--- src/rtl/pipelined_cla_pkg.sv ---
// Shared definitions for the pipelined carry-lookahead ALU: op encodings and group width.
package pipelined_cla_pkg;

  typedef enum logic [1:0] {
    OP_ADD = 2'b00,
    OP_SUB = 2'b01,
    OP_AND = 2'b10,
    OP_OR  = 2'b11
  } op_t;

  localparam int unsigned GRP_W = 8;

endpackage

--- src/rtl/cla_segment.sv ---
// Combinational SEG-bit adder: 8-bit groups with generate/propagate lookahead between groups.
module cla_segment
  import pipelined_cla_pkg::*;
#(
  parameter int unsigned SEG = 16
) (
  input  logic [SEG-1:0] a,
  input  logic [SEG-1:0] b,
  input  logic           cin,
  output logic [SEG-1:0] sum,
  output logic           cout,
  output logic           cmsb
);

  localparam int unsigned NGRP = SEG / GRP_W;

  logic [SEG-1:0]  g;
  logic [SEG-1:0]  p;
  logic [SEG-1:0]  c;
  logic [NGRP-1:0] gg;
  logic [NGRP-1:0] gp;
  logic [NGRP:0]   gc;
  logic            term;

  assign g = a & b;
  assign p = a ^ b;

  // group generate/propagate from the eight bits of each group
  always_comb begin
    gg = '0;
    gp = '1;
    for (int j = 0; j < int'(NGRP); j++) begin
      for (int i = 0; i < int'(GRP_W); i++) begin
        gg[j] = g[j*GRP_W+i] | (p[j*GRP_W+i] & gg[j]);
        gp[j] = gp[j] & p[j*GRP_W+i];
      end
    end
  end

  // group carries in flattened sum-of-products form, no ripple between groups
  always_comb begin
    gc    = '0;
    gc[0] = cin;
    term  = 1'b0;
    for (int j = 0; j < int'(NGRP); j++) begin
      term = cin;
      for (int m = 0; m <= j; m++) begin
        term = term & gp[m];
      end
      gc[j+1] = term;
      for (int m = 0; m <= j; m++) begin
        term = gg[m];
        for (int n = m + 1; n <= j; n++) begin
          term = term & gp[n];
        end
        gc[j+1] = gc[j+1] | term;
      end
    end
  end

  // bit carries inside each group start from that group's lookahead carry
  always_comb begin
    c = '0;
    for (int j = 0; j < int'(NGRP); j++) begin
      c[j*GRP_W] = gc[j];
      for (int i = 0; i < int'(GRP_W) - 1; i++) begin
        c[j*GRP_W+i+1] = g[j*GRP_W+i] | (p[j*GRP_W+i] & c[j*GRP_W+i]);
      end
    end
  end

  assign sum  = p ^ c;
  assign cout = gc[NGRP];
  assign cmsb = c[SEG-1];

endmodule

--- src/rtl/pipelined_cla.sv ---
// Pipelined ADD/SUB/AND/OR unit, one SEG-bit segment per stage, valid/ready handshake.
// Optional macro PIPELINED_CLA_FLAGS_EN enables the ovf and zero flags.
module pipelined_cla
  import pipelined_cla_pkg::*;
#(
  parameter int unsigned WIDTH = 64,
  parameter int unsigned SEG   = 16
) (
  input  logic             clock,
  input  logic             reset,
  input  logic             in_valid,
  output logic             in_ready,
  input  logic [WIDTH-1:0] a,
  input  logic [WIDTH-1:0] b,
  input  logic [1:0]       op,
  input  logic             cin,
  output logic             out_valid,
  input  logic             out_ready,
  output logic [WIDTH-1:0] result,
  output logic             cout,
  output logic             ovf,
  output logic             zero
);

  localparam int unsigned NSTG = WIDTH / SEG;

  logic             en;
  op_t              op_dec;
  logic [WIDTH-1:0] b_eff;
  logic             cin_eff;

  assign en       = !out_valid || out_ready;
  assign in_ready = en;
  assign op_dec   = op_t'(op);

  // subtraction is a + ~b + 1; logic ops see the raw operands and no carry
  assign b_eff   = (op_dec == OP_SUB) ? ~b : b;
  assign cin_eff = (op_dec == OP_SUB) || ((op_dec == OP_ADD) && cin);

  for (genvar k = 0; k < NSTG; k++) begin : stg
    localparam int unsigned LO = k * SEG;
    localparam int unsigned IW = WIDTH - LO;

    logic [IW-1:0]     a_in;
    logic [IW-1:0]     b_in;
    logic              c_in;
    logic              v_in;
    op_t               o_in;
    logic [LO+SEG-1:0] res_in;
    logic [SEG-1:0]    seg_sum;
    logic [SEG-1:0]    seg_res;
    logic              seg_cout;
    logic              seg_cmsb;

    if (k == 0) begin : src
      assign a_in   = a;
      assign b_in   = b_eff;
      assign c_in   = cin_eff;
      assign v_in   = in_valid;
      assign o_in   = op_dec;
      assign res_in = seg_res;
    end else begin : src
      assign a_in   = stg[k-1].rem.a_q;
      assign b_in   = stg[k-1].rem.b_q;
      assign c_in   = stg[k-1].rem.carry_q;
      assign v_in   = stg[k-1].rem.valid_q;
      assign o_in   = stg[k-1].rem.op_q;
      assign res_in = {seg_res, stg[k-1].rem.res_q};
    end

    cla_segment #(.SEG(SEG)) u_seg (
      .a    (a_in[SEG-1:0]),
      .b    (b_in[SEG-1:0]),
      .cin  (c_in),
      .sum  (seg_sum),
      .cout (seg_cout),
      .cmsb (seg_cmsb)
    );

    always_comb begin
      case (o_in)
        OP_AND:  seg_res = a_in[SEG-1:0] & b_in[SEG-1:0];
        OP_OR:   seg_res = a_in[SEG-1:0] | b_in[SEG-1:0];
        default: seg_res = seg_sum;
      endcase
    end

    if (k < NSTG - 1) begin : rem
      // upper operand bits ride along skewed; finished result bits accumulate low
      logic [IW-SEG-1:0] a_q;
      logic [IW-SEG-1:0] b_q;
      logic [LO+SEG-1:0] res_q;
      logic              carry_q;
      logic              valid_q;
      op_t               op_q;
      logic              unused_cmsb;

      assign unused_cmsb = seg_cmsb;

      always_ff @(posedge clock) begin
        if (reset) begin
          valid_q <= 1'b0;
        end else if (en) begin
          valid_q <= v_in;
        end
      end

      always_ff @(posedge clock) begin
        if (en) begin
          a_q     <= a_in[IW-1:SEG];
          b_q     <= b_in[IW-1:SEG];
          res_q   <= res_in;
          carry_q <= seg_cout;
          op_q    <= o_in;
        end
      end
    end else begin : tail
      logic arith;

      assign arith = (o_in == OP_ADD) || (o_in == OP_SUB);

      always_ff @(posedge clock) begin
        if (reset) begin
          out_valid <= 1'b0;
          result    <= '0;
          cout      <= 1'b0;
        end else if (en) begin
          out_valid <= v_in;
          result    <= res_in;
          cout      <= arith & seg_cout;
        end
      end

`ifdef PIPELINED_CLA_FLAGS_EN
      always_ff @(posedge clock) begin
        if (reset) begin
          ovf  <= 1'b0;
          zero <= 1'b0;
        end else if (en) begin
          ovf  <= arith & (seg_cmsb ^ seg_cout);
          zero <= ~|res_in;
        end
      end
`else
      logic unused_cmsb;

      assign unused_cmsb = seg_cmsb;
      assign ovf         = 1'b0;
      assign zero        = 1'b0;
`endif
    end
  end

endmodule
--- config.mk ---
export PLATFORM = ihp-sg13g2
export DESIGN_NAME = pipelined_cla
export DESIGN_NICKNAME = d
export VERILOG_FILES = /design/src/rtl/pipelined_cla_pkg.sv /design/src/rtl/cla_segment.sv /design/src/rtl/pipelined_cla.sv
export SDC_FILE = /design/constraint.sdc
export NUM_CORES = 1
export LEC_CHECK = 0
export BUFFER_PORTS_ARGS = -buffer_cell sg13g2_buf_2
export CAP_MARGIN = 10
export CORE_ASPECT_RATIO = 0.6
export CORE_MARGIN = 18
export CORE_UTILIZATION = 40
export CTS_BUF_LIST = sg13g2_buf_8 sg13g2_buf_16
export DETAILED_ROUTE_END_ITERATION = 12
export PLACE_DENSITY_LB_ADDON = 0.05
export SLEW_MARGIN = 5
export SYNTH_ARGS = -nofsm -noshare
export SYNTH_HDL_FRONTEND = slang
export SYNTH_SLANG_ARGS = --single-unit
--- constraint.sdc ---
create_clock -name clock -period 6.48 [get_ports clock]
set_clock_uncertainty 0.05 [all_clocks]
set_input_delay 0.324 -clock clock [delete_from_list [all_inputs] [get_ports clock]]
set_output_delay 0.324 -clock clock [all_outputs]
set_load 0.005 [all_outputs]
==> results of run 1 <==
-- path summary, 6_finish.rpt --
path | startpoint | to | cells past startpoint
worst min register to register | stg[0].rem.a_q[30]$_DFFE_PP_ | stg[1].rem.a_q[14]$_DFFE_PP_ | 2
worst max-delay path | op[0] | stg[0].rem.res_q[7]$_DFFE_PP_ | 16
worst min-delay path | a[22] | stg[0].rem.a_q[6]$_DFFE_PP_ | 3
worst max register to register | stg[1].rem.b_q[1]$_DFFE_PP_ | stg[2].rem.res_q[46]$_DFFE_PP_ | 13
-- through the flow --
step                       util  worst slack (ps)
after floorplan               -              4110
after global placement    0.444              3470
after detailed placement  0.444              3400
after CTS                 0.471              3730
after global routing      0.471              3360
final                     0.471              3610
-- area by class of cell --
class,instances,area share
inverter,65,0.00781
timing repair buffer,409,0.0736
sequential,366,0.396
clock buffer,57,0.0571
clock inverter,1,0.000160
multi-input combinational,1765,0.406
tie,368,0.0590
-- routing by layer --
layer   wire length, um  track usage
Metal5                0            0
Metal3            37300        0.143
Metal2            40800        0.191
Metal4             1180            0
-- synthesized netlist by cell type (2+ instances only) --
library cell / number / area (sq um)
a221oi_1: 56 / 813
nor2_1: 159 / 1150
and2_1: 37 / 336
or3_1: 5 / 63.5
nand2_1: 326 / 2370
and4_1: 9 / 131
nand3b_1: 8 / 102
or2_1: 44 / 399
buf_8: 6 / 142
nand2b_1: 27 / 245
buf_1: 252 / 1830
nor2b_1: 9 / 81.6
nand4_1: 23 / 250
dfrbpq_1: 366 / 17900
nor4_1: 22 / 240
xor2_1: 29 / 421
nand3_1: 54 / 490
a21oi_1: 205 / 1860
nor3_1: 71 / 644
and3_1: 16 / 203
a22oi_1: 39 / 423
nor3_2: 3 / 49.0
o21ai_1: 269 / 2440
nor2_2: 2 / 21.8
a21oi_2: 6 / 87.1
inv_1: 65 / 354
mux2_1: 183 / 3320
buf_4: 13 / 189
a21o_1: 59 / 749
xnor2_1: 99 / 1440
buf_2: 36 / 327
-- power by group through the flow --
stage	Sequential (W)	Combinational (W)	Clock, W
2_1_floorplan	0.00341	0.000642	0
6_report	0.00347	0.000791	0.00197
4_1_cts	0.00348	0.000792	0.00201
5_1_grt	0.00350	0.000890	0.00208
3_3_place_gp	0.00349	0.000769	0
3_5_place_dp	0.00350	0.000787	0
-- state kept, by name, summed over array words and instances, names as in the netlist --
| register | count |
|---|---|
| stg.rem.a_q | 96 |
| cout | 1 |
| stg.rem.carry_q | 3 |
| result | 64 |
| stg.rem.b_q | 96 |
| out_valid | 1 |
| stg.rem.res_q | 96 |
| stg.rem.op_q | 6 |
| stg.rem.valid_q | 3 |
-- critical path: stages --
cell,delay [ps]
buf_2,90
buf_1,170
buf_1,180
nor2b_1,110
mux2_1,140
a22oi_1,180
nor2_1,190
o21ai_1,140
a22oi_1,260
nand3_1,250
a22oi_1,230
a22oi_1,120
nand3b_1,190
mux2_1,160
a221oi_1,160
a21oi_1,90
-- cells by family after synthesis --
logic type,Yosys count
flip-flops,366
XOR/XNOR,128
multiplexers,183
AO/OA/AOI/OAI,634
AND/OR/NAND/NOR,820
buffers and inverters,372
other,2
==> metrics, run 1 <==
RSZ-0062 raised after global routing=no; Critical Path Start Type=input port; Cell Rows=63; post-CTS setup buffers=0; fraction of layout cells with a size suffix above 1=0.0904; endpoint class of the critical path=flip-flop; vias=17.7k; sw frac=0.202; part of the cycle the worst path needs=0.444; CORE AREA=approximately 96000 sq um; worst reg2reg setup slack=3750 ps; die height=between 200 and 300 um; CTS tree=built; H-tree Lvls=3; Num CTS Buffers=55; total gr overflow=0; initial core utilization=0.408; FMAX=0.348 GHz; GRT Overall Usage=0.0823; Critical Path AT=between 2000 and 3000 ps; Longest Clk Path Bufs=3; Simple-Gate Fraction of Synth Area=0.175; root buf cell=buf_16; Yosys warnings=1; number of antenna diodes=0; Die Wd=roughly 440 um; post-DR vias/cell=around 5.8; Max Slew Vio Count=0; DR pass1 iterations=5; critical path class=in2reg; Finished Cell Area=45300 sq um; library cells used by synthesis=38; outcome=finished clean; post-synthesis xor/xnor area fraction=0.0474; clk slew on worst S/H paths=20 ps; Syn Inst Count=2505; hold slack=163 ps; compound-gate portion of the synthesized area=0.163; WL/cell=26.1 um; pins over their fanout limit=0; Layout area overhead=15.6%; multiplexer area fraction after synthesis=0.0847; post-CTS sizing=0; IO Count=204; Clock power frac=0.316; DRC Markers=0; vias in the first global route=between 15k and 20k; setup TNS=0 ps; most frequent cells in the layout=dfrbpq_1, tiehi, nand2_1, o21ai_1, buf_1; Reg power frac=0.557; Reg area=17900 sq um; Die ar.=123000 sq um; initial DRC count=822; max-cap check violation count=0; footprint of the multi-input gates=18400 sq um; # placed instances=2973; Comb pwr share=0.127; Filler cells=5805; VDD IR max=approximately 2.3 mV; syn_area_per_cell=about 16 sq um; Max transition margin=0.701; CP Max Fanout=8; P_leak=3400 nW; Port Buf Inserts=201; Routed Antenna Nets=0; sequential area share after synthesis=0.458; Clock Sinks=366; Final Total Pwr=0.00624 W; dpl hpwl=63200 um; Worst-Skew Late Latency=about 290 ps; # Taps=0; largest family of logic cells by synthesized area=simple AND/OR/NAND/NOR gates; Mapped Area=39200 sq um; Switch Pwr=0.00126 W; Min-Delay Path Class=in2reg; Nets=around 3.2k; Setup-failing EPs final=0; first-pass GRT wire length=123000 um; final std cells w/o fill=~3.0k; dpl cell area=around 43000 sq um; CP Data Required Time=roughly 6600 ps; Internal Power=just under 0.005 W; Final Hold Viols=0; hold_buf cts=0; GP Congestion=0.482; largest net degree at the start of global routing=9; Yosys reg bits=366; post-layout min period=2870 ps; ys flop type=dfrbpq_1; Slew @ Worst Pin=749 ps; pwr dens=138 nW/um^2; total wire length=between 70000 and 80000 um; initial antenna violation count=0
No activity file was read; power rests on OpenSTA's default activity.
==> run 2: changes to the inputs <==
clock period = 2.35 ns   (was 6.48 ns; I/O delays follow)
==> run 2 against run 1 <==
Effect of this change:
- clock power increased to 2.7 times the previous value
- sequential power rose to 2.8 times the previous value
- count of clock-buffer cells in the layout did not move
- cell area up 5.9%
- register-to-register slack worse by 3700 ps
- global-route usage increased by 0.36 points
- hold slack worse by 130 ps
- die area is the same
- utilization rose by 2.8 points
- sequential cell count unchanged
- first-iteration DRC count rose by 4.5%
- final cell count increased by 7.0%
- critical path type is now reg2reg
==> metrics, run 2 (same netlist as run 1, synthesis figures left out) <==
Critical Path AT=2380 ps; CTS tree=built; CP Max Fanout=7; H-tree Lvls=3; Die ar.=123000 sq um; Layout area overhead=22.4%; Filler cells=between 5k and 6k; Critical Path Start Type=flip-flop; max-cap check violation count=0; Max transition margin=0.848; die height=approximately 280 um; Worst-Skew Late Latency=280 ps; Min-Delay Path Class=in2reg; CP delay by family, top=compound AO/OA/AOI/OAI gates; CORE AREA=96100 sq um; Setup-failing EPs final=0; Final Hold Viols=0; DRC Markers=0; number of antenna diodes=0; Util after Layout=0.499; cells along the critical path=or2_1 > nand3_1 > o21ai_1 > buf_2 > o21ai_1 > and3_1 > o21ai_1 > o21ai_1 > buf_1 > a21oi_1 > a21o_1 > and2_1 > a21o_1 > a221oi_1 > a21oi_1; total gr overflow=0; pwr dens=363 nW/um^2; Port Buf Inserts=201; first-pass GRT wire length=between 100000 and 150000 um; dpl cell area=43300 sq um; Routed Antenna Nets=0; part of the cycle the worst path needs=0.970; initial DRC count=between 800 and 900; IO Count=~200; endpoint class of the critical path=flip-flop; CP Data Required Time=2450 ps; Top Registers=stg.rem.a_q x96, stg.rem.b_q x96, stg.rem.res_q x96; crit-path most repeated cell=o21ai_1; Max Slew Vio Count=0; FMAX=0.439 GHz; Nets=3378; # placed instances=3050; post-layout min period=2280 ps; outcome=finished clean; hold slack=35.5 ps; critical path class=reg2reg; Longest Clk Path Bufs=3; Cell Rows=63; initial antenna violation count=0; commonest non-fill, non-tap cell in the layout=tiehi; setup TNS=0 ps; vias=around 18k; Clock Sinks=between 300 and 400; fraction of layout cells with a size suffix above 1=0.105; Die Wd=~440 um; Finished Cell Area=around 48000 sq um; P_leak=3270 nW; vias in the first global route=around 19k; dpl hpwl=approximately 65000 um; CP Buf/Inv Count=2; slowest CP cell=dfrbpq_2; root buf cell=buf_16; Reg area=18000 sq um; clk slew on worst S/H paths=30 ps; most frequent cells in the layout=tiehi, dfrbpq_1, nand2_1, buf_1, o21ai_1; WL/cell=25.4 um; Num CTS Buffers=55; total wire length=between 80000 and 90000 um; post-DR vias/cell=5.67; VDD IR max=7.83 mV; GP Congestion=0.478; largest net degree at the start of global routing=9; RSZ-0062 raised after global routing=yes; Slew @ Worst Pin=381 ps; # Taps=0; initial core utilization=0.408; GRT Overall Usage=0.0859; Crit path largest cell delay=200 ps; final std cells w/o fill=3244; pins over their fanout limit=0; DR pass1 iterations=5; footprint of the multi-input gates=~19000 sq um
==> run 2: changes by cell type in the layout (fill, tap and decap cells not counted), moves of 8 or more <==
cell and change:
buf_1 +85, buf_2 +27, dfrbpq_1 -13, dfrbpq_2 +13, dlygate4sd3_1 +95, nor3_1 -8, nor3_2 +8
==> run 2: worst paths after layout <==
path | startpoint | to | slack, ps | depth (start not counted)
worst min-delay path | reset | result[13]$_SDFFE_PP0P_ | 40 | 2
worst max-delay path | stg[1].rem.b_q[0]$_DFFE_PP_ | stg[2].rem.res_q[38]$_DFFE_PP_ | 70 | 15
worst min register to register | stg[1].rem.a_q[29]$_DFFE_PP_ | stg[2].rem.a_q[13]$_DFFE_PP_ | 230 | 2
worst max register to register | stg[1].rem.b_q[0]$_DFFE_PP_ | stg[2].rem.res_q[38]$_DFFE_PP_ | 70 | 15
==> run 2: area by class of cell <==
cell class / instances / area share
Clock buffer: 57 / 0.0539
Clock inverter: 1 / 0.000151
Inverter: 65 / 0.00738
Multi-Input combinational cell: 1765 / 0.386
Sequential cell: 366 / 0.374
Tie cell: 368 / 0.0557
Timing Repair Buffer: 622 / 0.122
==> run 2: where the power goes <==
part / internal (W) / total [W] / switching, W
Sequential: 0.00922 / 0.00959 / 0.000368
Combinational: 0.00114 / 0.00242 / 0.00128
Clock: 0.00353 / 0.00541 / 0.00188
==> run 2: through the flow <==
step / power, W / setup slack, ps
finish: 0.0174 / 69.6
global route: 0.0181 / -72.3
CTS: 0.0175 / 1.40
detailed placement: 0.0119 / -105
global placement: 0.0118 / -81.0
floorplan: 0.0112 / 187
==> run 2: per-layer routing <==
metal | up-vias | global-route usage | routed length (um) | share of wire
Metal5 | - | 0 | 0 | 0
Metal4 | 0 | 0.000520 | 1260 | 0.015
Metal3 | 256 | 0.152 | 39400 | 0.48
Metal2 | 8201 | 0.196 | 41600 | 0.51
Metal1 | 9939 | - | - | -
==> run 2: repair_timing <==
item	CTS	global route
endpoints found under the hold margin	95	0
setup endpoints to repair	7	18
pin swaps	2	50
setup buffers	3	38
resized for setup	2	41
hold buffers	95	0
==> run 3: changes to the inputs <==
SETUP_SLACK_MARGIN = 0.4   (was not set)
==> run 3 against run 2 <==
Effect of this change:
- clock power up 0.7%
- combinational power up 9.5%
- utilization up 1.5 points
- hold slack better by 17 ps
- total power up 1.6%
- critical path depth up 1
==> metrics, run 3 (same netlist as run 1, synthesis figures left out) <==
Nets=between 3k and 4k; die height=278 um; Clock power frac=0.308; Max Slew Vio Count=0; Die Wd=about 440 um; Num CTS Buffers=55; most frequent cells in the layout=tiehi, buf_1, dfrbpq_1, nand2_1, o21ai_1; first-pass GRT wire length=128000 um; initial antenna violation count=0; Switch Pwr=around 0.0037 W; CORE AREA=about 96000 sq um; vias in the first global route=19.5k; IO Count=204; Port Buf Inserts=201; number of antenna diodes=0; # Taps=0; Cells on Worst Hold Path=3; outcome=finished clean; post-DR vias/cell=5.68; GP Congestion=0.502; DR pass1 iterations=5; Min-Delay Path Class=in2reg; Filler cells=5579; CP Max Fanout=3; vias=approximately 19k; footprint of the multi-input gates=18900 sq um; VDD IR max=7.76 mV; Comb pwr share=0.150; total gr overflow=0; Layout area overhead=26.1%; Longest Clk Path Bufs=3; WL/cell=25.1 um; total wire length=83700 um; clk slew on worst S/H paths=30 ps; Worst R2R Path Depth=16; Critical Path AT=~2400 ps; initial DRC count=1019; dpl hpwl=63800 um; Reg-to-Reg End=stg[2].rem.res_q[46]$_DFFE_PP_; Worst R2R Start=stg[1].rem.a_q[0]$_DFFE_PP_; Worst-Skew Late Latency=just under 300 ps; max-cap check violation count=0; CP Data Required Time=2460 ps; initial core utilization=0.408; commonest non-fill, non-tap cell in the layout=tiehi; P_leak=about 3200 nW; Reg area=18000 sq um; Setup-failing EPs final=0; root buf cell=buf_16; hold slack=52.8 ps; pwr dens=358 nW/um^2; worst reg2reg setup slack=between 80 and 90 ps; final std cells w/o fill=3339; Routed Antenna Nets=0; Cell Rows=63; WHS Endpoint=stg[0].rem.b_q[34]$_DFFE_PP_; DRC Markers=0; Top Registers=stg.rem.a_q x96, stg.rem.b_q x96, stg.rem.res_q x96; worst hold start=b[50]; critical path class=reg2reg; part of the cycle the worst path needs=0.962; endpoint class of the critical path=flip-flop; # placed instances=3020; Critical Path Start Type=flip-flop; sw frac=0.206; largest net degree at the start of global routing=9; Reg power frac=0.542; FMAX=0.442 GHz; fraction of layout cells with a size suffix above 1=0.144; H-tree Lvls=3; post-layout min period=2260 ps; RSZ-0062 raised after global routing=yes; Clock Sinks=366; GRT Overall Usage=0.0853; Die ar.=between 100000 and 150000 sq um; Final Hold Viols=0; pins over their fanout limit=0; Internal Power=0.0140 W; Slew @ Worst Pin=about 340 ps; CTS tree=built; Max transition margin=0.863
run 3: cell count changes in the layout (fill, tap and decap cells not counted), moves of 11 or more:
cell / before / now
a21oi_1: 199 / 171
a21oi_2: 12 / 40
buf_1: 293 / 347
buf_2: 228 / 252
buf_8: 3 / 17
dfrbpq_1: 353 / 338
dfrbpq_2: 13 / 28
nand2_1: 324 / 313
nand2_2: 3 / 14
nor3_1: 63 / 48
nor3_2: 11 / 26
run 3: cell type report:
| class | instances | area share |
|---|---|---|
| Multi-Input combinational cell | 1765 | 0.383 |
| Sequential cell | 366 | 0.364 |
| Timing Repair Buffer | 717 | 0.140 |
| Tie cell | 368 | 0.0540 |
| Clock buffer | 57 | 0.0523 |
| Inverter | 65 | 0.00734 |
| Clock inverter | 1 | 0.000147 |
run 3: worst max-delay path by stage:
stage	start	to	slack, ps	depth (start not counted)
2_1_floorplan	op[0]	stg[0].rem.res_q[15]$_DFFE_PP_	260	17
3_3_place_gp	op[1]	stg[0].rem.res_q[15]$_DFFE_PP_	-10	15
3_5_place_dp	op[0]	stg[0].rem.res_q[15]$_DFFE_PP_	-80	14
4_1_cts	stg[1].rem.a_q[0]$_DFFE_PP_	stg[2].rem.res_q[45]$_DFFE_PP_	110	15
5_1_grt	stg[1].rem.a_q[0]$_DFFE_PP_	stg[2].rem.res_q[46]$_DFFE_PP_	-70	16
6_report	stg[1].rem.a_q[0]$_DFFE_PP_	stg[2].rem.res_q[46]$_DFFE_PP_	90	16
run 3: power groups by stage:
stage | clock network (W) | registers [W] | logic, W
final | 0.00545 | 0.00960 | 0.00265
after global routing | 0.00576 | 0.00968 | 0.00294
after CTS | 0.00553 | 0.00961 | 0.00243
after detailed placement | 0 | 0.00966 | 0.00220
after global placement | 0 | 0.00964 | 0.00215
after floorplan | 0 | 0.00942 | 0.00180
run 3: through the flow:
stage | TNS, ps | utilization | area, sq um | total power, W | setup WS (ps)
6_report | 0 | 0.514 | 49400 | 0.0177 | 88.1
3_3_place_gp | -14.6 | 0.449 | 43100 | 0.0118 | -14.6
4_1_cts | 0 | 0.502 | 48200 | 0.0176 | 108
3_5_place_dp | -205 | 0.449 | 43100 | 0.0119 | -77.7
5_1_grt | -262 | 0.514 | 49400 | 0.0184 | -67.4
2_1_floorplan | 0 | - | 42100 | 0.0112 | 264
run 3: metal layers:
metal / vias to the layer above / wire length, um / track usage
Metal5: - / 25 / 0
Metal2: 8482 / 43900 / 0.203
Metal4: 6 / 1640 / 0.0000693
Metal1: 10100 / - / -
Metal3: 328 / 38100 / 0.144
run 3: critical path, cell delays in order, from the launching register on:
cell and delay [ps]:
dfrbpq_2 200, a21o_1 120, a221oi_1 210, nor3_1 100, a221oi_1 190, buf_1 120, buf_1 70, o21ai_1 90
nor3_2 140, nor3_2 70, o21ai_1 140, o21ai_1 130, buf_2 110, o21ai_1 120, a21oi_1 90, mux2_1 130
o21ai_1 80
run 3: what timing repair did:
item,in CTS,in global routing
hold buffers,92,0
gates resized for setup,74,128
pin swaps,101,139
hold endpoints to repair,96,0
setup endpoints to repair,33,46
setup buffers,89,80
